The PDK used here is ASAP7 with modified .lib files: the timing, capacitance and power values were changed, while the .lef, .gds and wire RC files are unchanged. All results below are for the modified .lib, and differ from what the original PDK gives.

### config.mk
export PLATFORM = asap7
export DESIGN_NAME = halton_fsm_param
export DESIGN_NICKNAME = d
export VERILOG_FILES = /design/src/rtl/halton_fsm_param.sv
export SDC_FILE = /design/constraint.sdc
export NUM_CORES = 1
export LEC_CHECK = 0
export BUFFER_PORTS_ARGS = -buffer_cell BUFx2_ASAP7_75t_R
export CORE_AREA = 1 1 32.5 24.8
export CORNER = TC
export DETAILED_ROUTE_END_ITERATION = 10
export DIE_AREA = 0 0 33.5 25.8
export MAX_ROUTING_LAYER = M5
export PLACE_DENSITY = 0.8
export SLEW_MARGIN = 5
export SYNTH_ARGS = -nofsm -noshare
export SYNTH_HDL_FRONTEND = slang
export SYNTH_SLANG_ARGS = --single-unit
export TC_NLDM_LIB_FILES = /design/modified/asap7sc7p5t_AO_RVT_TT_nldm_211120.lib /design/modified/asap7sc7p5t_INVBUF_RVT_TT_nldm_220122.lib /design/modified/asap7sc7p5t_OA_RVT_TT_nldm_211120.lib /design/modified/asap7sc7p5t_SIMPLE_RVT_TT_nldm_211120.lib /design/modified/asap7sc7p5t_SEQ_RVT_TT_nldm_220123.lib
export TNS_END_PERCENT = 5
### constraint.sdc
# times in ps, capacitances in fF
create_clock -name clk -period 4550 [get_ports clk]
set_input_delay 682.5 -clock clk [delete_from_list [all_inputs] [get_ports clk]]
set_output_delay 682.5 -clock clk [all_outputs]
set_load 2 [all_outputs]
### src/rtl/halton_fsm_param.sv
// halton_fsm_param
// Multi-dimensional Halton point generator. For sequence index k it produces DIMS van der
// Corput values, one per lane, each lane with its own base from {2,3,5,7}. Each lane is an
// unsigned Q0.WIDTH fraction: x_d = floor(vdc(k, b_d) * 2^WIDTH).
//
// Lanes are evaluated one after another by a shared digit engine (digit reversal by a
// constant-divisor mux) followed by a shared restoring divider (rev / pow scaled by 2^WIDTH).
//
// Parameters:
//   WIDTH     bit width of k_in and of each result lane (8..32)
//   DIMS      number of lanes (1..8)
//
// Ports:
//   clk       rising-edge clock
//   rst_n     asynchronous active-low reset
//   start     launch request, sampled only while ready=1
//   k_in      sequence index, captured on accepted start
//   base_sel  lane d base code at bits [2d+1:2d]: 0->2, 1->3, 2->5, 3->7
//   result    lane d at bits [WIDTH*(d+1)-1:WIDTH*d]; valid when done=1
//   done      result valid
//   ready     idle, able to accept start
//   cnt_in    (LDS_BATCH_EN) number of points in the batch, 0 treated as 1
//   out_ack   (LDS_BATCH_EN) consumer accepts the current result
//
// Build option LDS_BATCH_EN: batch mode. done is held until out_ack, then the next index
// (k+1, wrapping) is computed until the batch count is exhausted. Without it, each start
// produces a single point and done is a one-cycle pulse.

module halton_fsm_param #(
    parameter int unsigned WIDTH = 32,
    parameter int unsigned DIMS  = 2
) (
    input  logic                    clk,
    input  logic                    rst_n,
    input  logic                    start,
    input  logic [WIDTH-1:0]        k_in,
    input  logic [2*DIMS-1:0]       base_sel,
`ifdef LDS_BATCH_EN
    input  logic [WIDTH-1:0]        cnt_in,
    input  logic                    out_ack,
`endif
    output logic [WIDTH*DIMS-1:0]   result,
    output logic                    done,
    output logic                    ready
);

    // rev/pow need 3 extra bits: pow <= 7*k < 2^(WIDTH+3).
    localparam int unsigned RW = WIDTH + 3;
    localparam int unsigned DW = (DIMS > 1) ? $clog2(DIMS) : 1;
    localparam int unsigned CW = $clog2(WIDTH);

    typedef enum logic [2:0] {
        StIdle,
        StDigit,
        StDiv,
        StNextDim,
        StDone
    } state_e;

    state_e                  state_q, state_d;
    logic [WIDTH-1:0]        k_q, k_d;
    logic [2*DIMS-1:0]       sel_q, sel_d;
    logic [DW-1:0]           d_q, d_d;
    logic [WIDTH-1:0]        q_q, q_d;
    logic [RW-1:0]           rev_q, rev_d;
    logic [RW-1:0]           pow_q, pow_d;
    logic [RW:0]             rem_q, rem_d;
    logic [WIDTH-1:0]        quo_q, quo_d;
    logic [CW-1:0]           cnt_q, cnt_d;
    logic [WIDTH*DIMS-1:0]   result_q, result_d;
`ifdef LDS_BATCH_EN
    logic [WIDTH-1:0]        bcnt_q, bcnt_d;
`endif

    // Digit engine: one base-b digit of q per cycle.
    logic [1:0]              cur_sel;
    logic [2:0]              base3;
    logic [WIDTH-1:0]        q_div;
    logic [WIDTH-1:0]        q_rem;
    logic [RW-1:0]           rev_step;
    logic [RW-1:0]           pow_step;

    always_comb begin
        cur_sel = sel_q[2*int'(d_q) +: 2];
        base3   = 3'd2;
        q_div   = '0;
        unique case (cur_sel)
            2'd0: begin base3 = 3'd2; q_div = q_q / WIDTH'(2); end
            2'd1: begin base3 = 3'd3; q_div = q_q / WIDTH'(3); end
            2'd2: begin base3 = 3'd5; q_div = q_q / WIDTH'(5); end
            2'd3: begin base3 = 3'd7; q_div = q_q / WIDTH'(7); end
        endcase
        q_rem    = q_q - q_div * WIDTH'(base3);
        rev_step = rev_q * RW'(base3) + RW'(q_rem);
        pow_step = pow_q * RW'(base3);
    end

    // Restoring divider step: one quotient bit of rev*2^WIDTH/pow per cycle.
    // rem < pow < 2^RW always, so the shifted remainder fits in RW+1 bits.
    logic [RW:0]             rem_sh;
    logic [RW:0]             pow_ext;
    logic                    div_ge;
    logic [RW:0]             rem_nx;
    logic [WIDTH-1:0]        quo_nx;

    always_comb begin
        rem_sh  = rem_q << 1;
        pow_ext = {1'b0, pow_q};
        div_ge  = (rem_sh >= pow_ext);
        rem_nx  = div_ge ? (rem_sh - pow_ext) : rem_sh;
        quo_nx  = (quo_q << 1) | WIDTH'(div_ge);
    end

    always_comb begin
        state_d  = state_q;
        k_d      = k_q;
        sel_d    = sel_q;
        d_d      = d_q;
        q_d      = q_q;
        rev_d    = rev_q;
        pow_d    = pow_q;
        rem_d    = rem_q;
        quo_d    = quo_q;
        cnt_d    = cnt_q;
        result_d = result_q;
`ifdef LDS_BATCH_EN
        bcnt_d   = bcnt_q;
`endif

        unique case (state_q)
            StIdle: begin
                if (start) begin
                    k_d     = k_in;
                    sel_d   = base_sel;
                    d_d     = '0;
                    q_d     = k_in;
                    rev_d   = '0;
                    pow_d   = RW'(1);
`ifdef LDS_BATCH_EN
                    bcnt_d  = (cnt_in == '0) ? WIDTH'(1) : cnt_in;
`endif
                    state_d = StDigit;
                end
            end

            StDigit: begin
                if (q_q == '0) begin
                    // All digits consumed (immediately for k == 0): hand rev/pow to divider.
                    rem_d   = {1'b0, rev_q};
                    quo_d   = '0;
                    cnt_d   = '0;
                    state_d = StDiv;
                end else begin
                    q_d   = q_div;
                    rev_d = rev_step;
                    pow_d = pow_step;
                end
            end

            StDiv: begin
                rem_d = rem_nx;
                quo_d = quo_nx;
                cnt_d = cnt_q + CW'(1);
                if (cnt_q == CW'(WIDTH - 1)) begin
                    result_d[int'(d_q)*WIDTH +: WIDTH] = quo_nx;
                    state_d = StNextDim;
                end
            end

            StNextDim: begin
                if (d_q == DW'(DIMS - 1)) begin
                    state_d = StDone;
                end else begin
                    d_d     = d_q + DW'(1);
                    q_d     = k_q;
                    rev_d   = '0;
                    pow_d   = RW'(1);
                    state_d = StDigit;
                end
            end

            StDone: begin
`ifdef LDS_BATCH_EN
                if (out_ack) begin
                    k_d = k_q + WIDTH'(1);
                    if (bcnt_q <= WIDTH'(1)) begin
                        bcnt_d  = '0;
                        state_d = StIdle;
                    end else begin
                        bcnt_d  = bcnt_q - WIDTH'(1);
                        d_d     = '0;
                        q_d     = k_q + WIDTH'(1);
                        rev_d   = '0;
                        pow_d   = RW'(1);
                        state_d = StDigit;
                    end
                end
`else
                state_d = StIdle;
`endif
            end

            default: state_d = StIdle;
        endcase
    end

    always_ff @(posedge clk or negedge rst_n) begin
        if (!rst_n) begin
            state_q  <= StIdle;
            k_q      <= '0;
            sel_q    <= '0;
            d_q      <= '0;
            q_q      <= '0;
            rev_q    <= '0;
            pow_q    <= '0;
            rem_q    <= '0;
            quo_q    <= '0;
            cnt_q    <= '0;
            result_q <= '0;
`ifdef LDS_BATCH_EN
            bcnt_q   <= '0;
`endif
        end else begin
            state_q  <= state_d;
            k_q      <= k_d;
            sel_q    <= sel_d;
            d_q      <= d_d;
            q_q      <= q_d;
            rev_q    <= rev_d;
            pow_q    <= pow_d;
            rem_q    <= rem_d;
            quo_q    <= quo_d;
            cnt_q    <= cnt_d;
            result_q <= result_d;
`ifdef LDS_BATCH_EN
            bcnt_q   <= bcnt_d;
`endif
        end
    end

    assign ready  = (state_q == StIdle);
    assign done   = (state_q == StDone);
    assign result = result_q;

endmodule

### asap7_excerpts/config.mk
# Excerpt of asap7/config.mk
# The design's config.mk overrides what is set with ?=.
export DONT_USE_CELLS          = *x1p*_ASAP7* *xp*_ASAP7*
export DONT_USE_CELLS          += SDF* ICG*
export IO_PLACER_H             ?= M4
export IO_PLACER_V             ?= M5
export PLACE_DENSITY ?= 0.60
export MIN_ROUTING_LAYER       ?= M2
export MIN_CLK_ROUTING_LAYER   ?= M4
export MAX_ROUTING_LAYER       ?= M7
### asap7_excerpts/tech.lef
# Excerpt of asap7/lef/asap7_tech_1x_201209.lef
LAYER M2
  TYPE ROUTING ;
  DIRECTION HORIZONTAL ;
  WIDTH 0.018 ;
  PITCH 0.045 0.036 ;
END M2
LAYER M3
  TYPE ROUTING ;
  DIRECTION VERTICAL ;
  PITCH 0.036 ;
  WIDTH 0.018 ;
END M3
LAYER M4
  TYPE ROUTING ;
  DIRECTION HORIZONTAL ;
  PITCH 0.048 ;
  WIDTH 0.024 ;
END M4
LAYER M5
  TYPE ROUTING ;
  DIRECTION VERTICAL ;
  PITCH 0.048 ;
  WIDTH 0.024 ;
END M5
LAYER M6
  TYPE ROUTING ;
  DIRECTION HORIZONTAL ;
  PITCH 0.064 ;
  WIDTH 0.032 ;
END M6
LAYER M7
  TYPE ROUTING ;
  DIRECTION VERTICAL ;
  PITCH 0.064 ;
  WIDTH 0.032 ;
  TYPE ROUTING ;
  DIRECTION VERTICAL ;
END M7
# Excerpt of asap7/lef/asap7sc7p5t_28_R_1x_220121a.lef
SITE asap7sc7p5t
  CLASS CORE ;
  SIZE 0.054 BY 0.270 ;
END asap7sc7p5t
### asap7_excerpts/setRC.tcl
# Excerpt of asap7/setRC.tcl
# Resistance in kohm and capacitance in fF, per um of wire. Final timing uses extracted values instead.
set_layer_rc -layer M2 -resistance 4.62311E-02 -capacitance 1.84542E-01
set_layer_rc -layer M3 -resistance 3.63251E-02 -capacitance 1.53955E-01
set_layer_rc -layer M4 -resistance 2.03083E-02 -capacitance 1.89434E-01
set_layer_rc -layer M5 -resistance 1.93005E-02 -capacitance 1.71593E-01
set_layer_rc -layer M6 -resistance 1.18619E-02 -capacitance 1.76146E-01
set_layer_rc -layer M7 -resistance 1.25311E-02 -capacitance 1.47030E-01
set_wire_rc -signal -resistance 3.23151E-02 -capacitance 1.73323E-01
set_wire_rc -clock -resistance 5.13971E-02 -capacitance 1.44549E-01
### asap7_excerpts/modified/cells.lib
/* Modified .lib (not the original ASAP7 values) */
/* An excerpt, not the whole library; the values are the modified ones that the flow read. Cells:
   for some kinds of gate, the type with the most total area after synthesis of run 1. It also
   covers part of the worst setup path after synthesis of run 1. Delay tables are given for some
   arcs of that path, cut to the rows and columns near its slews and loads. Where several tables fit
   an arc's edges, the slowest sets its delay; tables that set no delay on this path are left out.
   Further tables are examples, with their first few index points only. Units and nominal
   conditions, the same in each file, are given once. Other cells, attributes and tables are
   omitted. */
/* /design/modified/asap7sc7p5t_AO_RVT_TT_nldm_211120.lib (modified) */
library (asap7sc7p5t_AO_RVT_TT_nldm_211120) {
  delay_model : table_lookup;
  capacitive_load_unit (1,ff);
  leakage_power_unit : "1pW";
  time_unit : "1ps";
  voltage_unit : "1V";
  nom_voltage : 0.7;
  lu_table_template (delay_template_7x7_x1) {
    variable_1 : input_net_transition;
    variable_2 : total_output_net_capacitance;
  }
  cell (AO21x1_ASAP7_75t_R) {
    area : 0.08748;
    leakage_power () {
      value : 174.72;
    }
    pin (Y) {
      direction : output;
      function : "(A1 * A2) + (B)";
    }
    pin (A1) {
      direction : input;
      capacitance : 0.578266;
    }
    pin (A2) {
      direction : input;
      capacitance : 0.592821;
    }
    pin (B) {
      direction : input;
      capacitance : 0.593566;
    }
  }
  cell (AO32x1_ASAP7_75t_R) {
    area : 0.11664;
    pin (Y) {
      direction : output;
      function : "(A1 * A2 * A3) + (B1 * B2)";
      timing () {
        related_pin : "A3";
        timing_sense : positive_unate;
        timing_type : combinational;
        when : "(A1 * A2 * B1 * !B2)";
        cell_rise (delay_template_7x7_x1) {
          index_1 ("5, 10");
          index_2 ("0.72, 1.44");
          values ( \
            "25.3209, 29.4625", \
            "26.4391, 30.578" \
          );
        }
      }
    }
    pin (A1) {
      direction : input;
      capacitance : 0.522495;
    }
    pin (A2) {
      direction : input;
      capacitance : 0.433547;
    }
    pin (A3) {
      direction : input;
      capacitance : 0.48394;
    }
    pin (B1) {
      direction : input;
      capacitance : 0.460773;
    }
    pin (B2) {
      direction : input;
      capacitance : 0.417178;
    }
  }
}
/* /design/modified/asap7sc7p5t_INVBUF_RVT_TT_nldm_220122.lib (modified) */
library (asap7sc7p5t_INVBUF_RVT_TT_nldm_211120) {
  lu_table_template (delay_template_7x7_x1) {
    variable_1 : input_net_transition;
    variable_2 : total_output_net_capacitance;
  }
  power_lut_template (power_template_7x7_x1) {
    variable_1 : input_transition_time;
    variable_2 : total_output_net_capacitance;
  }
  cell (BUFx2_ASAP7_75t_R) {
    area : 0.0729;
    leakage_power () {
      value : 216.917;
    }
    pin (Y) {
      direction : output;
      function : "A";
      internal_power () {
        related_pin : "A";
        rise_power (power_template_7x7_x1) {
          index_1 ("5, 10, 20");
          index_2 ("1.44, 2.88");
          values ( \
            "0.224193, 0.234914", \
            "0.219491, 0.229322", \
            "0.209704, 0.21598" \
          );
        }
      }
    }
    pin (A) {
      direction : input;
      capacitance : 0.373995;
    }
  }
  cell (BUFx6f_ASAP7_75t_R) {
    area : 0.1458;
    pin (Y) {
      direction : output;
      function : "A";
      timing () {
        related_pin : "A";
        timing_sense : positive_unate;
        timing_type : combinational;
        cell_fall (delay_template_7x7_x1) {
          index_1 ("20, 40");
          index_2 ("5.76, 11.52");
          values ( \
            "21.3658, 24.7945", \
            "26.9381, 30.4859" \
          );
        }
      }
    }
    pin (A) {
      direction : input;
      capacitance : 0.842009;
    }
  }
  cell (INVx1_ASAP7_75t_R) {
    area : 0.04374;
    leakage_power () {
      value : 57.8094;
    }
    pin (Y) {
      direction : output;
      function : "!A";
      timing () {
        related_pin : "A";
        timing_sense : negative_unate;
        timing_type : combinational;
        cell_rise (delay_template_7x7_x1) {
          index_1 ("5, 10");
          index_2 ("0.72, 1.44");
          values ( \
            "6.76901, 9.64443", \
            "8.52537, 11.3836" \
          );
        }
      }
    }
    pin (A) {
      direction : input;
      capacitance : 0.657124;
    }
  }
}
/* /design/modified/asap7sc7p5t_OA_RVT_TT_nldm_211120.lib (modified) */
library (asap7sc7p5t_OA_RVT_TT_nldm_211120) {
  lu_table_template (delay_template_7x7_x1) {
    variable_1 : input_net_transition;
    variable_2 : total_output_net_capacitance;
  }
  cell (OA21x2_ASAP7_75t_R) {
    area : 0.10206;
    leakage_power () {
      value : 270.289;
    }
    pin (Y) {
      direction : output;
      function : "(A1 * B) + (A2 * B)";
    }
    pin (A1) {
      direction : input;
      capacitance : 0.532497;
    }
    pin (A2) {
      direction : input;
      capacitance : 0.561495;
    }
    pin (B) {
      direction : input;
      capacitance : 0.549748;
    }
  }
  cell (OAI21x1_ASAP7_75t_R) {
    area : 0.11664;
    pin (Y) {
      direction : output;
      function : "(!A1 * !A2) + (!B)";
      timing () {
        related_pin : "B";
        timing_sense : negative_unate;
        timing_type : combinational;
        when : "(!A1 * A2)";
        cell_fall (delay_template_7x7_x1) {
          index_1 ("5, 10, 20");
          index_2 ("0.72, 1.44");
          values ( \
            "5.18329, 6.54879", \
            "6.18371, 7.48597", \
            "7.82334, 9.45397" \
          );
        }
      }
    }
    pin (A1) {
      direction : input;
      capacitance : 1.0679;
    }
    pin (A2) {
      direction : input;
      capacitance : 0.914397;
    }
    pin (B) {
      direction : input;
      capacitance : 1.20066;
    }
  }
}
/* /design/modified/asap7sc7p5t_SIMPLE_RVT_TT_nldm_211120.lib (modified) */
library (asap7sc7p5t_SIMPLE_RVT_TT_nldm_211120) {
  lu_table_template (delay_template_7x7_x1) {
    variable_1 : input_net_transition;
    variable_2 : total_output_net_capacitance;
  }
  power_lut_template (power_template_7x7_x1) {
    variable_1 : input_transition_time;
    variable_2 : total_output_net_capacitance;
  }
  cell (AND2x2_ASAP7_75t_R) {
    area : 0.08748;
    leakage_power () {
      value : 206.705;
    }
    pin (Y) {
      direction : output;
      function : "(A * B)";
      timing () {
        related_pin : "A";
        timing_sense : positive_unate;
        timing_type : combinational;
        cell_rise (delay_template_7x7_x1) {
          index_1 ("5, 10");
          index_2 ("1.44, 2.88");
          values ( \
            "14.9124, 17.6622", \
            "15.842, 18.5835" \
          );
        }
      }
    }
    pin (A) {
      direction : input;
      capacitance : 0.401161;
    }
    pin (B) {
      direction : input;
      capacitance : 0.436847;
    }
  }
  cell (FAx1_ASAP7_75t_R) {
    area : 0.20412;
    pin (CON) {
      direction : output;
      function : "(!A * !B) + (!A * !CI) + (!B * !CI)";
    }
    pin (SN) {
      direction : output;
      function : "(A * B * !CI) + (A * !B * CI) + (!A * B * CI) + (!A * !B * !CI)";
      timing () {
        related_pin : "B";
        timing_sense : non_unate;
        timing_type : combinational;
        cell_fall (delay_template_7x7_x1) {
          index_1 ("80, 160, 320");
          index_2 ("0.72, 1.44, 2.88");
          values ( \
            "59.3901, 74.9543, 103.664", \
            "74.6322, 93.2179, 126.326", \
            "95.6756, 118.63, 158.812" \
          );
        }
      }
    }
    pin (A) {
      direction : input;
      capacitance : 1.79042;
    }
    pin (B) {
      direction : input;
      capacitance : 1.95678;
    }
    pin (CI) {
      direction : input;
      capacitance : 1.46457;
    }
  }
  cell (MAJx2_ASAP7_75t_R) {
    area : 0.13122;
    leakage_power () {
      value : 336.256;
    }
    pin (Y) {
      direction : output;
      function : "(A * B) + (A * C) + (B * C)";
    }
    pin (A) {
      direction : input;
      capacitance : 0.585666;
    }
    pin (B) {
      direction : input;
      capacitance : 1.10516;
    }
    pin (C) {
      direction : input;
      capacitance : 0.93983;
    }
  }
  cell (NAND2x1_ASAP7_75t_R) {
    area : 0.08748;
    leakage_power () {
      value : 85.7614;
    }
    pin (Y) {
      direction : output;
      function : "(!A) + (!B)";
    }
    pin (A) {
      direction : input;
      capacitance : 0.910968;
    }
    pin (B) {
      direction : input;
      capacitance : 0.911105;
    }
  }
  cell (NAND2x2_ASAP7_75t_R) {
    area : 0.1458;
    pin (Y) {
      direction : output;
      function : "(!A) + (!B)";
      timing () {
        related_pin : "A";
        timing_sense : negative_unate;
        timing_type : combinational;
        cell_rise (delay_template_7x7_x1) {
          index_1 ("10, 20, 40");
          index_2 ("1.44, 2.88");
          values ( \
            "14.5218, 18.1454", \
            "18.9318, 22.6149", \
            "25.6404, 30.5929" \
          );
        }
      }
    }
    pin (A) {
      direction : input;
      capacitance : 1.76829;
    }
    pin (B) {
      direction : input;
      capacitance : 1.87636;
    }
  }
  cell (NOR2x1_ASAP7_75t_R) {
    area : 0.08748;
    leakage_power () {
      value : 146.892;
    }
    pin (Y) {
      direction : output;
      function : "(!A * !B)";
      timing () {
        related_pin : "A";
        timing_sense : negative_unate;
        timing_type : combinational;
        cell_rise (delay_template_7x7_x1) {
          index_1 ("5, 10, 20");
          index_2 ("0.72, 1.44, 2.88");
          values ( \
            "7.97669, 10.388, 15.1384", \
            "9.26898, 11.6994, 16.4744", \
            "11.3208, 14.0251, 18.8258" \
          );
        }
      }
    }
    pin (A) {
      direction : input;
      capacitance : 0.710966;
    }
    pin (B) {
      direction : input;
      capacitance : 0.722198;
    }
  }
  cell (OR3x1_ASAP7_75t_R) {
    area : 0.08748;
    leakage_power () {
      value : 85.9443;
    }
    pin (Y) {
      direction : output;
      function : "(A) + (B) + (C)";
      timing () {
        related_pin : "A";
        timing_sense : positive_unate;
        timing_type : combinational;
        cell_rise (delay_template_7x7_x1) {
          index_1 ("5, 10, 20");
          index_2 ("0.72, 1.44, 2.88");
          values ( \
            "13.9699, 17.1832, 23.2897", \
            "15.7294, 18.9366, 25.0528", \
            "18.7482, 21.9632, 28.086" \
          );
        }
      }
    }
    pin (A) {
      direction : input;
      capacitance : 0.479122;
    }
    pin (B) {
      direction : input;
      capacitance : 0.44798;
    }
    pin (C) {
      direction : input;
      capacitance : 0.448212;
    }
  }
  cell (TIEHIx1_ASAP7_75t_R) {
    area : 0.04374;
    leakage_power () {
      value : 1.46431;
    }
    pin (H) {
      direction : output;
      function : "1";
    }
  }
  cell (XNOR2x2_ASAP7_75t_R) {
    area : 0.16038;
    leakage_power () {
      value : 274.383;
    }
    pin (Y) {
      direction : output;
      function : "(A * B) + (!A * !B)";
      timing () {
        related_pin : "A";
        timing_sense : negative_unate;
        timing_type : combinational;
        when : "!B";
        cell_rise (delay_template_7x7_x1) {
          index_1 ("5, 10");
          index_2 ("1.44, 2.88");
          values ( \
            "27.487, 30.6391", \
            "28.7622, 31.9059" \
          );
        }
      }
      internal_power () {
        related_pin : "B";
        when : "!A";
        rise_power (power_template_7x7_x1) {
          index_1 ("5, 10");
          index_2 ("1.44, 2.88, 5.76");
          values ( \
            "0.357474, 0.363196, 0.368819", \
            "0.354584, 0.360069, 0.365485" \
          );
        }
      }
    }
    pin (A) {
      direction : input;
      capacitance : 0.797577;
    }
    pin (B) {
      direction : input;
      capacitance : 0.771085;
    }
  }
}
/* /design/modified/asap7sc7p5t_SEQ_RVT_TT_nldm_220123.lib (modified) */
library (asap7sc7p5t_SEQ_RVT_TT_nldm_220123) {
  lu_table_template (delay_template_7x7) {
    variable_1 : input_net_transition;
    variable_2 : total_output_net_capacitance;
  }
  power_lut_template (passive_power_template_7x1) {
    variable_1 : input_transition_time;
  }
  cell (DFFASRHQNx1_ASAP7_75t_R) {
    area : 0.37908;
    leakage_power () {
      value : 450.146;
    }
    pin (QN) {
      direction : output;
      function : "IQN";
      timing () {
        related_pin : "CLK";
        timing_sense : non_unate;
        timing_type : rising_edge;
        cell_fall (delay_template_7x7) {
          index_1 ("5, 10");
          index_2 ("0.72, 1.44, 2.88, 5.76");
          values ( \
            "40.8067, 45.3437, 52.4286, 62.9033", \
            "42.1417, 46.6892, 53.7774, 64.2521" \
          );
        }
      }
    }
    pin (CLK) {
      direction : input;
      capacitance : 0.462899;
      internal_power () {
        when : "(!D * !RESETN * !SETN * !QN)";
        rise_power (passive_power_template_7x1) {
          index_1 ("5, 10, 20");
          values ( \
            "0.360469, 0.356546, 0.349958" \
          );
        }
      }
    }
    pin (D) {
      direction : input;
      capacitance : 0.561679;
    }
    pin (RESETN) {
      direction : input;
      capacitance : 0.73979;
    }
    pin (SETN) {
      direction : input;
      capacitance : 1.07945;
    }
    ff (IQN,IQNN) {
      clear : "!SETN";
      clocked_on : "CLK";
      next_state : "!D";
      preset : "!RESETN";
    }
  }
}
Results with the modified .lib:
# ---- Yosys cells after proc, flatten, opt, wreduce, memory -nomap -nowiden
# Cells that the tools add are included.
dict set report totals {
  register_bits 277
  in_bits 39
  output_inout_bits 66
  elab_cells 83
}
dict set report classes {
  add_sub_neg 6
  mul 3
  div 3
  n_lt_le_gt_ge 1
  eq_ne 13
  n_shift 3
  muxes 30
  n_bitwise 1
  reduce_logical 12
}
# op n
set op_table {}
lappend op_table {{35-bit two-way mux} 8}
lappend op_table {{35-bit one-hot mux with 3 select lines} 2}
lappend op_table {{32-bit one-hot mux with 4 select lines} 1}
lappend op_table {{32-bit two-way mux} 3}
lappend op_table {{32-bit one-hot mux with 3 select lines} 1}
lappend op_table {{35-bit by 3-bit multiplier with 35-bit output} 2}
lappend op_table {{35-bit one-hot mux with 2 select lines} 1}
lappend op_table {{64-bit bitwise mux} 1}
lappend op_table {{32-bit by 3-bit divider with 32-bit output (second input constant)} 2}
lappend op_table {{32-bit by 34-bit variable shift with 64-bit output (first input constant)} 1}
lappend op_table {{32-bit by 34-bit indexed part select with 64-bit output} 1}
lappend op_table {{31-bit one-hot mux with 2 select lines} 1}
lappend op_table {{36-bit by 35-bit >= comparator with 1-bit output} 1}
lappend op_table {{35-bit by 32-bit adder with 35-bit output} 1}
lappend op_table {{35-bit subtractor} 1}
lappend op_table {{6-bit negator with 34-bit output} 1}
lappend op_table {{32-bit by 2-bit divider with 32-bit output (second input constant)} 1}
lappend op_table {{32-bit logical NOT} 1}
lappend op_table {{32-bit by 3-bit multiplier with 32-bit output} 1}
lappend op_table {{32-bit by 1-bit bitwise OR with 32-bit output} 1}
lappend op_table {{32-bit subtractor} 1}
lappend op_table {{31-bit two-way mux} 1}
lappend op_table {{3-bit one-hot mux with 4 select lines} 2}
lappend op_table {{3-bit two-way mux} 4}
lappend op_table {{21 further kinds} 32}

# ---- Depth between registers and ports, before layout
# Gate-level depths: netlist of run 1.
dict set report depth {
  word_depth 8
  ltp_mapped 163
}

# ---- Worst setup path before layout of run 1
# Ideal clock, no wire load.
dict set report synth_path {
  path_kind {register -> register}
  start {register d_q}
  end {register rev_q[33]}
  setup_ps 17.9
  t_arrival_ps 4720.4
  slack_ps -188.4
  stages_incl_launch_ff 148
  period_less_slack_ps 4738.4
  path_cell_list {DFFASRHQNx1 BUFx6f NAND2x2 OA21x2 AND2x2 BUFx2 BUFx2 BUFx2 BUFx2 BUFx2 BUFx2 FAx1 NAND2x1 AO31x2 OA21x2 OR2x2 BUFx3 AND2x2 [... 112 more ...] AO32x1 AO32x1 AO32x1 AO32x1 AO32x1 AND3x1 INVx1 OAI21x1 AO21x1 AO32x1 AO32x1 AO21x1 AO32x1 AO32x1 NAND2x1 OAI22x1 XNOR2x2 AO32x1}
}
dict set report synth_via {
  elab_chain_cells 8
  word_cells_on_any_way 15
  cone_classes {add/sub: 2; mul: 2; eq/ne: 4; shift: 1; mux: 4; reduce/logical: 2}
}
# element line_no
set synth_lines {}
lappend synth_lines {{start: declaration} 63} ;# logic [DW-1:0] d_q, d_d;
lappend synth_lines {{start signal: assignment} 212} ;# d_q <= '0;
lappend synth_lines {{start signal: assignment} 227} ;# d_q <= d_d;
lappend synth_lines {{4-bit by 3-bit indexed part select with 2-bit output} 84} ;# cur_sel = sel_q[2*int'(d_q) +: 2];
lappend synth_lines {{2-bit equality test, or another cell as far along} 87} ;# unique case (cur_sel)
lappend synth_lines {{32-bit one-hot mux with 4 select lines or 3-bit one-hot mux with 4 select lines (tied branches)} 87}
lappend synth_lines {{32-bit by 3-bit multiplier with 32-bit output} 93} ;# q_rem = q_q - q_div * WIDTH'(base3);
lappend synth_lines {{32-bit subtractor} 93}
lappend synth_lines {{35-bit by 32-bit adder with 35-bit output} 94} ;# rev_step = rev_q * RW'(base3) + RW'(q_rem);
lappend synth_lines {{35-bit two-way mux} 147} ;# if (q_q == '0) begin
lappend synth_lines {{35-bit one-hot mux with 3 select lines} 130} ;# unique case (state_q)
lappend synth_lines {{end signal: assignment} 229} ;# rev_q <= rev_d;
lappend synth_lines {{end: declaration} 65} ;# logic [RW-1:0] rev_q, rev_d;
# Several ways; a longest one is shown, not always the timed one. The select of a mux whose other input is x is not followed.
# A chain may end at the register's enable or synchronous reset.

# ---- Worst setup path after layout of run 1
dict set report layout_path {
  start {register sel_q[1]}
  end {register rev_q[33]}
}
dict set report layout_via {
  elab_chain_cells 8
  word_cells_on_any_way 13
  cone_classes {add/sub: 2; mul: 2; eq/ne: 3; shift: 1; mux: 4; reduce/logical: 1}
}
# element line_no
set layout_lines {}
lappend layout_lines {{start: declaration} 62} ;# logic [2*DIMS-1:0] sel_q, sel_d;
lappend layout_lines {{start signal: assignment} 226} ;# sel_q <= sel_d;
lappend layout_lines {{4-bit by 3-bit indexed part select with 2-bit output *} 84}
lappend layout_lines {{2-bit equality test, or another cell as far along} 87}
lappend layout_lines {{32-bit one-hot mux with 4 select lines or 3-bit one-hot mux with 4 select lines (tied branches)} 87}
lappend layout_lines {{32-bit by 3-bit multiplier with 32-bit output} 93}
lappend layout_lines {{32-bit subtractor} 93}
lappend layout_lines {{35-bit by 32-bit adder with 35-bit output *} 94}
lappend layout_lines {{35-bit two-way mux *} 147}
lappend layout_lines {{35-bit one-hot mux with 3 select lines *} 130}
# Mark *: on every way between the ends. The rest lies on a longest branch, timed or not. The select of a mux whose other input is x is not followed.

# ---- The excerpt's cells in the synthesized netlist of run 1
# lib_cell n total_area_um2
set synth_cells_by_type {}
lappend synth_cells_by_type {DFFASRHQNx1 277 105.005}
lappend synth_cells_by_type {XNOR2x2 213 34.161}
lappend synth_cells_by_type {BUFx2 279 20.339}
lappend synth_cells_by_type {MAJx2 152 19.945}
lappend synth_cells_by_type {FAx1 93 18.983}
lappend synth_cells_by_type {AND2x2 198 17.321}
lappend synth_cells_by_type {OA21x2 162 16.534}
lappend synth_cells_by_type {NOR2x1 180 15.746}
lappend synth_cells_by_type {NAND2x1 179 15.659}
lappend synth_cells_by_type {AO21x1 168 14.697}
lappend synth_cells_by_type {OR3x1 164 14.347}
lappend synth_cells_by_type {INVx1 289 12.641}
lappend synth_cells_by_type {AO32x1 65 7.582}
lappend synth_cells_by_type {OAI21x1 64 7.465}
lappend synth_cells_by_type {BUFx6f 6 0.875}
lappend synth_cells_by_type {NAND2x2 6 0.875}
lappend synth_cells_by_type {TIEHIx1 1 0.044}
lappend synth_cells_by_type {{other types (36)} 804 104.772}
lappend synth_cells_by_type {total 3300 426.990}

# ---- Slew, load and delay along the worst setup path after synthesis of run 1
# Ideal clock, no wire load.
dict set report synth_launch {
  path_kind {register -> register}
  launch_clock_arrival_ps 0.0
}
# lib_cell arc edges input_slew_ps output_load_fF arc_delay_ps
set synth_path_arcs {}
lappend synth_path_arcs {DFFASRHQNx1 {CLK -> QN} {rise -> fall} 0.0 2.50 49.2}
lappend synth_path_arcs {BUFx6f {A -> Y} {fall -> fall} 27.6 7.27 24.4}
lappend synth_path_arcs {NAND2x2 {A -> Y} {fall -> rise} 12.2 1.75 16.3}
lappend synth_path_arcs {OA21x2 {B -> Y} {rise -> rise} 22.4 1.93 17.0}
lappend synth_path_arcs {AND2x2 {A -> Y} {rise -> rise} 9.1 2.02 16.8}
lappend synth_path_arcs {BUFx2 {A -> Y} {rise -> rise} 10.9 4.82 24.3}
lappend synth_path_arcs {BUFx2 {A -> Y} {rise -> rise} 22.7 4.49 27.0}
lappend synth_path_arcs {BUFx2 {A -> Y} {rise -> rise} 21.6 5.03 27.7}
lappend synth_path_arcs {BUFx2 {A -> Y} {rise -> rise} 23.6 4.88 27.9}
lappend synth_path_arcs {BUFx2 {A -> Y} {rise -> rise} 23.1 4.93 27.9}
lappend synth_path_arcs {BUFx2 {A -> Y} {rise -> rise} 23.3 57.35 122.6}
lappend synth_path_arcs {FAx1 {B -> SN} {rise -> fall} 231.4 1.35 102.0}
lappend synth_path_arcs {{[... 129 more ...]} -- -- -- -- --}
lappend synth_path_arcs {INVx1 {A -> Y} {fall -> rise} 6.0 1.20 9.0}
lappend synth_path_arcs {OAI21x1 {B -> Y} {rise -> fall} 12.7 1.37 7.9}
lappend synth_path_arcs {AO21x1 {A1 -> Y} {fall -> fall} 9.4 1.32 25.9}
lappend synth_path_arcs {AO32x1 {A1 -> Y} {fall -> fall} 15.1 1.32 35.2}
lappend synth_path_arcs {AO32x1 {A1 -> Y} {fall -> fall} 17.4 1.37 36.0}
lappend synth_path_arcs {AO21x1 {A1 -> Y} {fall -> fall} 17.8 1.32 28.8}
lappend synth_path_arcs {AO32x1 {A1 -> Y} {fall -> fall} 15.2 1.32 35.2}
lappend synth_path_arcs {AO32x1 {A1 -> Y} {fall -> fall} 17.4 1.29 35.6}
lappend synth_path_arcs {NAND2x1 {A -> Y} {fall -> rise} 17.2 1.59 22.2}
lappend synth_path_arcs {OAI22x1 {A2 -> Y} {rise -> fall} 26.7 0.80 9.4}
lappend synth_path_arcs {XNOR2x2 {A -> Y} {fall -> rise} 9.9 0.48 26.6}
lappend synth_path_arcs {AO32x1 {A3 -> Y} {rise -> rise} 8.1 0.56 25.1}
dict set report synth_capture {
  t_arrival_ps 4720.4
  t_required_ps 4532.1
  slack_ps -188.4
}

Results with the modified .lib:
==> results.sh, run 1 <==
export IMPL_slew_headroom_pct=17.39
export IMPL_worst_pin_slew_ps=264.4
export IMPL_finalClockSkew_ps=8.534
export IMPL_async_flop_share_pct=100.0
export IMPL_status="complete, no violations"
export IMPL_worstHoldStart="quo_q[6]"
export IMPL_cts_path_max_buffers=3
export IMPL_hold_buffers=0
export IMPL_finalSetupTns_ps=0
export IMPL_ys_seq_area_share_pct=24.59
export IMPL_area_delta_synth_final_pct=9.486
export IMPL_grt_pass1_wl_mm=14.15
export IMPL_maxClockFrequency_mhz=223.1
export IMPL_wire_per_inst_um=2.404
export IMPL_place_ws_ps=-97.64
export IMPL_crit_slowest_cell="FAx1"
export IMPL_ys_seq_elements=277
export IMPL_cp_startpoint="sel_q[1]"
export IMPL_num_rows=87
export IMPL_setup_slack_ps=68.67
export IMPL_yosys_warnings=1
export IMPL_path_buf_inv=26
export IMPL_drcViolationCount=0
export IMPL_die_area_um2=864.3
export IMPL_die_x_um=33.50
export IMPL_root_buffer="BUFx8"
export IMPL_overflow=0
export IMPL_path_clk_slew_ps=14
export IMPL_syn_inst=3300
export IMPL_endpoint_kind="register"
export IMPL_dp_cells=3675
export IMPL_worstPathArrival_ps=4541
export IMPL_avgSynthCellArea_um2=0.1294
export IMPL_wl_m4_mm=1.386
export IMPL_m3_length_mm=4.303
export IMPL_m2Wirelength_mm=3.388
export IMPL_yosys_most_used_dff="DFFASRHQNx1"
export IMPL_synth_area_um2=427.0
export IMPL_timing_rr_start="sel_q[1]"
export IMPL_layout_nets=3728
export IMPL_period_share_pct=98.49
export IMPL_core_um2=738.2
export IMPL_ff_latch_area_um2=105.0
export IMPL_viasPerCell=8.357
export IMPL_worstHoldPathType="reg2reg"
export IMPL_cts_buffers=22
export IMPL_wl_mm=9.202
export IMPL_multi_input_area_um2=288.0
export IMPL_io_pin_count=105
export IMPL_cts_htree_levels=1
export IMPL_cpMostUsedCell="FAx1"
export IMPL_track_usage_pct=15.80
export IMPL_grt_pass1_vias=27420
export IMPL_worstPathMaxFanout=6
export IMPL_dr_pass1_iters=4
export IMPL_slew_viol_final=0
export IMPL_drive_gt1_share_pct=39.11
export IMPL_maxCapViolCount=0
export IMPL_final_cells=3828
export IMPL_initial_core_util_pct=57.84
export IMPL_crit_type="reg2reg"
export IMPL_post_route_util_pct=63.32
export IMPL_yosysUniqueCellTypes=53
export IMPL_grt_max_degree=107
export IMPL_cts_tree="built"
export IMPL_num_antenna_cells=0
export IMPL_numPortBuffers=104
export IMPL_setup_viol=0
export IMPL_dp_hpwl_mm=6.155
export IMPL_slowest_delay_ps=79
export IMPL_die_h_um=25.80
export IMPL_dr_first_iter_drc_count=894
export IMPL_gp_congestion=0.6760
export IMPL_critPathTopFamily="compound AO/OA/AOI/OAI gates"
export IMPL_fill_cells=3693
export IMPL_period_needed_ps=4481
export IMPL_worstSkewPairLatency_ps=80
export IMPL_crit_path_start_kind="register"
export IMPL_vias=31990
export IMPL_critPathRequiredTime_ps=4610
export IMPL_hold_viol=0
export IMPL_cts_num_sinks=277
export IMPL_ant_nets=0
==> stage by stage <==
stage                     hold WS (ps)  area [um^2]
after CTS                        47.39        452.6
after detailed placement         48.29        441.2
final                            47.93        467.5
after global routing             48.17        467.5
after global placement           47.86        441.2
after floorplan                  45.46        439.3
==> registers in the layout (all words and copies together), names as in the netlist <==
signal and count:
cnt_q 5, d_q 1, k_q 32, pow_q 35
q_q 32, quo_q 31, rem_q 35, result 64
rev_q 35, sel_q 4, state_q 3
==> area by class of cell <==
class	instances	share of cell area [%]
tap	218	1.360
sequential	277	22.46
inverter	292	2.766
timing repair buffer	286	7.373
tie	277	2.592
clock inverter	9	0.1684
clock buffer	29	1.684
multi-input combinational	2440	61.60
==> worst register-to-register path: cells and delay by family, from the launching register on <==
kind / cells / stage delay (ps)
AO/OA/AOI/OAI: 54 / 1571
XOR/XNOR: 14 / 486
adder cells (fa/ha/maj): 15 / 783
buffers and inverters: 26 / 509
flip-flops: 1 / 63
AND/OR/NAND/NOR: 38 / 1048
==> routing by layer <==
metal / track usage [%] / part of all wire, % / vias to the layer above
M7: - / 0 / -
M6: - / 0 / 0
M5: 1.023 / 1.3 / 0
M4: 2.441 / 15 / 162
M3: 22.88 / 47 / 2536
M2: 33.17 / 37 / 17760
M1: - / - / 11530
==> layout by cell type, fill, tap and decap left out, types with 19 or more instances in the layout <==
| master | count |
|---|---|
| BUFx2 | 103 |
| NOR2x1 | 179 |
| XNOR2x2 | 213 |
| AO221x1 | 29 |
| AND2x2 | 197 |
| AOI21x1 | 87 |
| NAND3x1 | 20 |
| OR2x2 | 78 |
| AND4x1 | 39 |
| MAJx2 | 152 |
| AOI211x1 | 27 |
| BUFx16f | 19 |
| OR3x1 | 161 |
| DFFASRHQNx1 | 277 |
| TIEHIx1 | 277 |
| OA211x2 | 108 |
| OA21x2 | 163 |
| INVx1 | 282 |
| AO211x2 | 24 |
| AND3x1 | 80 |
| BUFx6f | 178 |
| XOR2x2 | 62 |
| AO32x1 | 65 |
| AO21x1 | 162 |
| FAx1 | 93 |
| OR4x1 | 39 |
| OAI22x1 | 72 |
| OAI21x1 | 64 |
| NAND2x1 | 177 |
==> final timing paths <==
path                            cells after the start  slack [ps]          to
max in group asynchronous                           2        3741     k_q[12]
min in group asynchronous                           1         616  result[11]
worst min register to register                      1          48    quo_q[7]
worst max-delay path                              147          69   rev_q[33]
worst min-delay path                                1          48    quo_q[7]
worst max register to register                    147          69   rev_q[33]
==> cells in the mapped netlist (13+ instances only) <==
cell | count | area (um^2)
AO31x2 | 13 | 3.033
OA21x2 | 162 | 16.53
XNOR2x2 | 213 | 34.16
NOR3x1 | 14 | 2.245
OAI22x1 | 72 | 10.50
AO221x1 | 30 | 4.374
NAND3x1 | 20 | 3.208
NAND2x1 | 179 | 15.66
AND3x1 | 81 | 7.086
MAJx2 | 152 | 19.95
AND2x2 | 198 | 17.32
BUFx2 | 279 | 20.34
AOI21x1 | 87 | 10.15
OR4x1 | 39 | 3.980
OR3x1 | 164 | 14.35
OA211x2 | 108 | 12.60
OAI21x1 | 64 | 7.465
XOR2x2 | 62 | 9.944
AND5x1 | 13 | 1.516
AO32x1 | 65 | 7.582
FAx1 | 93 | 18.98
AO21x1 | 168 | 14.70
DFFASRHQNx1 | 277 | 105.0
INVx1 | 289 | 12.64
AOI221x1 | 13 | 2.654
AND4x1 | 39 | 3.980
AO211x2 | 24 | 5.599
NOR2x1 | 180 | 15.75
OR2x2 | 79 | 6.911
AOI211x1 | 27 | 4.724
==> logic make-up after synthesis <==
group	synth area share (%)
AO/OA/AOI/OAI	25.50
XOR/XNOR	10.41
adder cells (fa/ha/maj)	9.117
buffers and inverters	8.154
flip-flops	24.59
other	0.01024
AND/OR/NAND/NOR	22.22
==> what timing repair did <==
item | CTS | global route
hold endpoints to repair | 0 | 0
gates cloned | 0 | 3
pin swaps | 10 | 110
setup endpoints to repair | 3 | 6
resized for setup | 2 | 24
setup buffers | 18 | 94
Power of run 1 is left out: the tool's default activity adds up to more than one toggle a clock period on the data nets, which glitch-free logic cannot reach.
==> inputs of run 2 (changes only) <==
ABC_AREA = 1   (was default)
CORE_AREA = 1 1 32 24.5   (was 1 1 32.5 24.8)
DIE_AREA = 0 0 33 25.5   (was 0 0 33.5 25.8)
Results with the modified .lib:
==> results.sh, run 2 <==
export IMPL_r2r_slack_ps=712
export IMPL_worstHoldPathCells=1
export IMPL_final_common_cell="NOR2x1"
export IMPL_yosys_most_used_dff="DFFASRHQNx1"
export IMPL_synth_area_leaders="DFFASRHQNx1 (25%), NOR2x1 (13%), OAI21x1 (9.7%)"
export IMPL_num_rows=86
export IMPL_period_needed_ps=3838
export IMPL_numPortBuffers=104
export IMPL_cts_tree="built"
export IMPL_worstSkewPairLatency_ps=78
export IMPL_grt_pass1_wl_mm=12.54
export IMPL_cts_resized=0
export IMPL_avgSynthCellArea_um2=0.1223
export IMPL_dr_first_iter_drc_count=692
export IMPL_crit_slowest_cell="FAx1"
export IMPL_ys_top_cells_by_count="NOR2x1 (613), INVx1 (506), OAI21x1 (344)"
export IMPL_dp_hpwl_mm=5.388
export IMPL_die_x_um=33
export IMPL_finalSetupTns_ps=0
export IMPL_crit_path_start_kind="register"
export IMPL_gp_congestion=0.6314
export IMPL_slew_headroom_pct=4.270
export IMPL_hold_buffers=0
export IMPL_post_cts_setup_buffer_count=0
export IMPL_track_usage_pct=14.22
export IMPL_setup_viol=0
export IMPL_grt_max_degree=98
export IMPL_wl_m4_mm=1.012
export IMPL_crit_type="reg2reg"
export IMPL_whs_endpoint="rev_q[33]"
export IMPL_syn_inst=3393
export IMPL_num_antenna_cells=0
export IMPL_endpoint_kind="register"
export IMPL_ff2ff_path_depth=162
export IMPL_timing_rr_start="d_q"
export IMPL_layout_nets=3734
export IMPL_yosysUniqueCellTypes=51
export IMPL_wire_per_inst_um=1.986
export IMPL_slew_viol_final=0
export IMPL_worstHoldStart="rev_q[33]"
export IMPL_ant_nets=0
export IMPL_cts_path_max_buffers=3
export IMPL_die_h_um=25.50
export IMPL_ys_seq_elements=277
export IMPL_die_area_um2=841.5
export IMPL_io_pin_count=105
export IMPL_initial_core_util_pct=57.74
export IMPL_drive_gt1_share_pct=19.71
export IMPL_m2Wirelength_mm=3.037
export IMPL_yosys_area_top_type="DFFASRHQNx1"
export IMPL_worstPathArrival_ps=3897
export IMPL_maxClockFrequency_mhz=260.5
export IMPL_regToRegEndpoint="rev_q[33]"
export IMPL_wl_mm=7.612
export IMPL_drcViolationCount=0
export IMPL_core_um2=718.5
export IMPL_status="complete, no violations"
export IMPL_worstHoldPathType="reg2reg"
export IMPL_period_share_pct=84.36
export IMPL_cts_num_sinks=277
export IMPL_fill_cells=3755
export IMPL_finalClockSkew_ps=8.382
export IMPL_synth_top_cell_area_share_pct=25.31
export IMPL_cts_buffers=21
export IMPL_yosys_warnings=1
export IMPL_slowest_delay_ps=79
export IMPL_highest_layer="M5"
export IMPL_cpMostUsedCell="OAI21x1"
export IMPL_dr_pass1_iters=4
export IMPL_rsz0062_at_grt="false"
export IMPL_viasPerCell=7.476
export IMPL_m3_length_mm=3.468
export IMPL_yosysMostFrequentCell="NOR2x1"
export IMPL_vias=28660
export IMPL_synth_area_um2=414.9
export IMPL_grt_pass1_vias=25750
export IMPL_cts_htree_levels=1
export IMPL_overflow=0
export IMPL_critPathRequiredTime_ps=4608
export IMPL_hold_viol=0
export IMPL_path_clk_slew_ps=14
export IMPL_area_delta_synth_final_pct=3.233
export IMPL_worstPathMaxFanout=43
export IMPL_largest_register_ffs=64
export IMPL_root_buffer="BUFx8"
export IMPL_async_flop_share_pct=100.0
export IMPL_layout_common_cells="NOR2x1 (613), INVx1 (504), OAI21x1 (344)"
export IMPL_maxCapViolCount=0
export IMPL_worst_pin_slew_ps=306.3
export IMPL_ys_seq_area_share_pct=25.31
[run 2: changes by cell type after synthesis, moves of 103 or more]
cell / delta
BUFx2: -120
OA211x2: -103
MAJx2: -151
INVx1: +217
OAI21x1: +280
NOR2x1: +433
AO21x1: +142
XNOR2x2: -159
OR3x1: -140
[run 2: area by class of cell]
| type | instances | area, um^2 | area share, % |
|---|---|---|---|
| Inverter | 535 | 23.94 | 5.590 |
| Tap cell | 216 | 6.299 | 1.471 |
| Tie cell | 277 | 12.12 | 2.829 |
| Clock buffer | 24 | 6.823 | 1.593 |
| Timing Repair Buffer | 130 | 11.47 | 2.679 |
| Multi-Input combinational cell | 2360 | 261.6 | 61.07 |
| Clock inverter | 14 | 1.064 | 0.2485 |
| Sequential cell | 277 | 105.0 | 24.52 |
[run 2: through the flow]
step / worst slack [ps] / hold WS (ps) / instance area (um^2) / util (%) / std cells
final: 711.7 / 48.57 / 428.3 / 59.61 / 3833
after global routing: 519.0 / 50.13 / 428.3 / 59.61 / 3833
after floorplan: 883.1 / 45.88 / 426.9 / - / 3669
after detailed placement: 745.6 / 48.59 / 420.4 / 58.51 / 3795
after CTS: 739.0 / 48.30 / 428.3 / 59.61 / 3833
after global placement: 813.7 / 49.60 / 420.4 / 58.51 / 3795
[run 2: worst max-delay path, delay by kind of cell (launching register included)]
family	cells	cell delay [ps]
flip-flops	1	69
buffers and inverters	26	471
adder cells (fa/ha/maj)	16	964
AO/OA/AOI/OAI	57	958
AND/OR/NAND/NOR	55	1022
XOR/XNOR	8	295
[run 2: how the worst max path moves through the flow]
stage               startpoint        end  slack, ps  depth (start not counted)
floorplan                  d_q  rev_q[33]        883                        161
global placement           d_q  rev_q[33]        814                        162
detailed placement         d_q  rev_q[33]        746                        162
CTS                        d_q  rev_q[33]        739                        162
global route               d_q  rev_q[33]        519                        161
finish                     d_q  rev_q[33]        712                        162
[run 2: cells by family after synthesis]
family | count (synthesis) | synth area share [%]
adder cells (fa/ha/maj) | 94 | 4.607
buffers and inverters | 755 | 11.64
flip-flops | 277 | 25.31
AO/OA/AOI/OAI | 1018 | 27.76
AND/OR/NAND/NOR | 1078 | 24.09
XOR/XNOR | 170 | 6.583
other | 1 | 0.01054
[run 2: metal layers]
layer,vias to the layer above,track usage (%)
M7,-,-
M6,0,-
M5,0,0.9093
M4,87,1.954
M3,1782,20.53
M2,15910,30.14
M1,10880,-
Power of run 2 is left out for the same reason.
==> inputs of run 3 (changes only) <==
clock period = 3410 ps   (was 4550 ps; I/O delays follow)
Results with the modified .lib:
==> results.sh, run 3 (synthesized netlist as in run 2, its figures left out) <==
export IMPL_status="complete, no violations"
export IMPL_period_share_pct=99.30
export IMPL_die_x_um=33
export IMPL_hold_viol=0
export IMPL_drive_gt1_share_pct=23.58
export IMPL_path_clk_slew_ps=16
export IMPL_ant_nets=0
export IMPL_crit_type="reg2reg"
export IMPL_num_rows=86
export IMPL_dp_hpwl_mm=5.509
export IMPL_die_area_um2=841.5
export IMPL_gp_congestion=0.6340
export IMPL_worstHoldPathCells=1
export IMPL_m2Wirelength_mm=3.090
export IMPL_area_delta_synth_final_pct=8.263
export IMPL_io_pin_count=105
export IMPL_highest_layer="M5"
export IMPL_num_antenna_cells=0
export IMPL_overflow=0
export IMPL_maxCapViolCount=0
export IMPL_cts_htree_levels=1
export IMPL_hold_buffers=0
export IMPL_worst_pin_slew_ps=256.7
export IMPL_grt_pass1_wl_mm=12.77
export IMPL_maxClockFrequency_mhz=295.3
export IMPL_setup_slack_ps=23.98
export IMPL_cp_startpoint="d_q"
export IMPL_rsz0062_at_grt="true"
export IMPL_worstSkewPairLatency_ps=81
export IMPL_dr_first_iter_drc_count=593
export IMPL_drcViolationCount=0
export IMPL_layout_common_cells="NOR2x1 (591), INVx1 (482), OAI21x1 (344)"
export IMPL_wl_mm=8.007
export IMPL_whs_endpoint="rev_q[21]"
export IMPL_grt_pass1_vias=26190
export IMPL_worstHoldPathType="reg2reg"
export IMPL_grt_max_degree=97
export IMPL_slew_viol_final=0
export IMPL_initial_core_util_pct=57.74
export IMPL_vias=29490
export IMPL_die_h_um=25.50
export IMPL_critPathRequiredTime_ps=3469
export IMPL_finalClockSkew_ps=9.077
export IMPL_timing_rr_start="d_q"
export IMPL_worstPathArrival_ps=3445
export IMPL_worstHoldStart="rev_q[21]"
export IMPL_wl_m4_mm=1.026
export IMPL_final_common_cell="NOR2x1"
export IMPL_slowest_delay_ps=62
export IMPL_cts_num_sinks=277
export IMPL_track_usage_pct=14.60
export IMPL_root_buffer="BUFx8"
export IMPL_dr_pass1_iters=4
export IMPL_place_ws_ps=-142.4
export IMPL_viasPerCell=7.459
export IMPL_r2r_slack_ps=24
export IMPL_cpMostUsedCell="OAI21x1"
export IMPL_crit_path_start_kind="register"
export IMPL_ff2ff_path_depth=170
export IMPL_setup_viol=0
export IMPL_period_needed_ps=3386
export IMPL_core_um2=718.5
export IMPL_worstPathMaxFanout=8
export IMPL_largest_register_ffs=64
export IMPL_cts_buffers=22
export IMPL_regToRegEndpoint="rev_q[33]"
export IMPL_endpoint_kind="register"
export IMPL_numPortBuffers=104
export IMPL_m3_length_mm=3.773
export IMPL_slew_headroom_pct=19.78
export IMPL_cts_path_max_buffers=3
export IMPL_wire_per_inst_um=2.026
export IMPL_crit_slowest_cell="FAx1"
export IMPL_cts_tree="built"
export IMPL_layout_nets=3855
==> run 3: cell count changes in the layout (fill, tap and decap cells not counted), sizes merged <==
| cell | delta |
|---|---|
| BUF | +120 |
==> run 3: routing by layer <==
layer / global-route usage [%] / up-vias
M4: 1.533 / 90
M1: - / 11120
M7: - / -
M6: - / 0
M5: 1.129 / 0
M3: 21.47 / 1913
M2: 30.75 / 16360
==> run 3: worst max-delay path by stage <==
stage                     end  slack, ps  cells past startpoint
finish              rev_q[33]         24                    170
detailed placement  rev_q[33]       -142                    162
CTS                 rev_q[33]        0.3                    170
global route        rev_q[33]       -100                    172
floorplan           rev_q[33]         -4                    167
global placement    rev_q[33]       -100                    161
==> run 3: layout make-up <==
| class | count | area [um^2] |
|---|---|---|
| Clock buffer | 24 | 6.853 |
| Clock inverter | 14 | 1.225 |
| Fill cell | 3651 | 269.3 |
| Inverter | 535 | 24.30 |
| Multi-Input combinational cell | 2360 | 264.4 |
| Sequential cell | 277 | 105.0 |
| Tap cell | 216 | 6.299 |
| Tie cell | 277 | 12.12 |
| Timing Repair Buffer | 250 | 28.97 |
==> run 3: through the flow <==
step / area [um^2] / hold slack [ps] / instances / TNS, ps / utilization [%]
final: 449.1 / 51.24 / 3953 / 0 / 62.51
after global routing: 449.1 / 52.90 / 3953 / -334.3 / 62.51
after CTS: 437.3 / 51.20 / 3883 / 0 / 60.87
after detailed placement: 425.4 / 51.24 / 3820 / -591.6 / 59.22
after global placement: 425.4 / 50.60 / 3820 / -329.0 / 59.22
after floorplan: 428.8 / 45.88 / 3669 / -3.897 / -
==> run 3: critical path: cells and delay by family, from the launching register on <==
family | cells | cell delay, ps
adders and majority gates | 17 | 849
xor gates and xnor gates | 8 | 268
buffers and inverters | 36 | 576
DFF | 1 | 51
and+or+nand+nor | 51 | 811
AOI/OAI and AO/OA | 58 | 779
==> run 3: repair_timing <==
item                       CTS  global route
setup endpoints to repair    7            10
resized for setup            2            37
cloned                       0             0
pin swaps                   19           110
setup buffers               25            70
Power of run 3 is left out for the same reason.
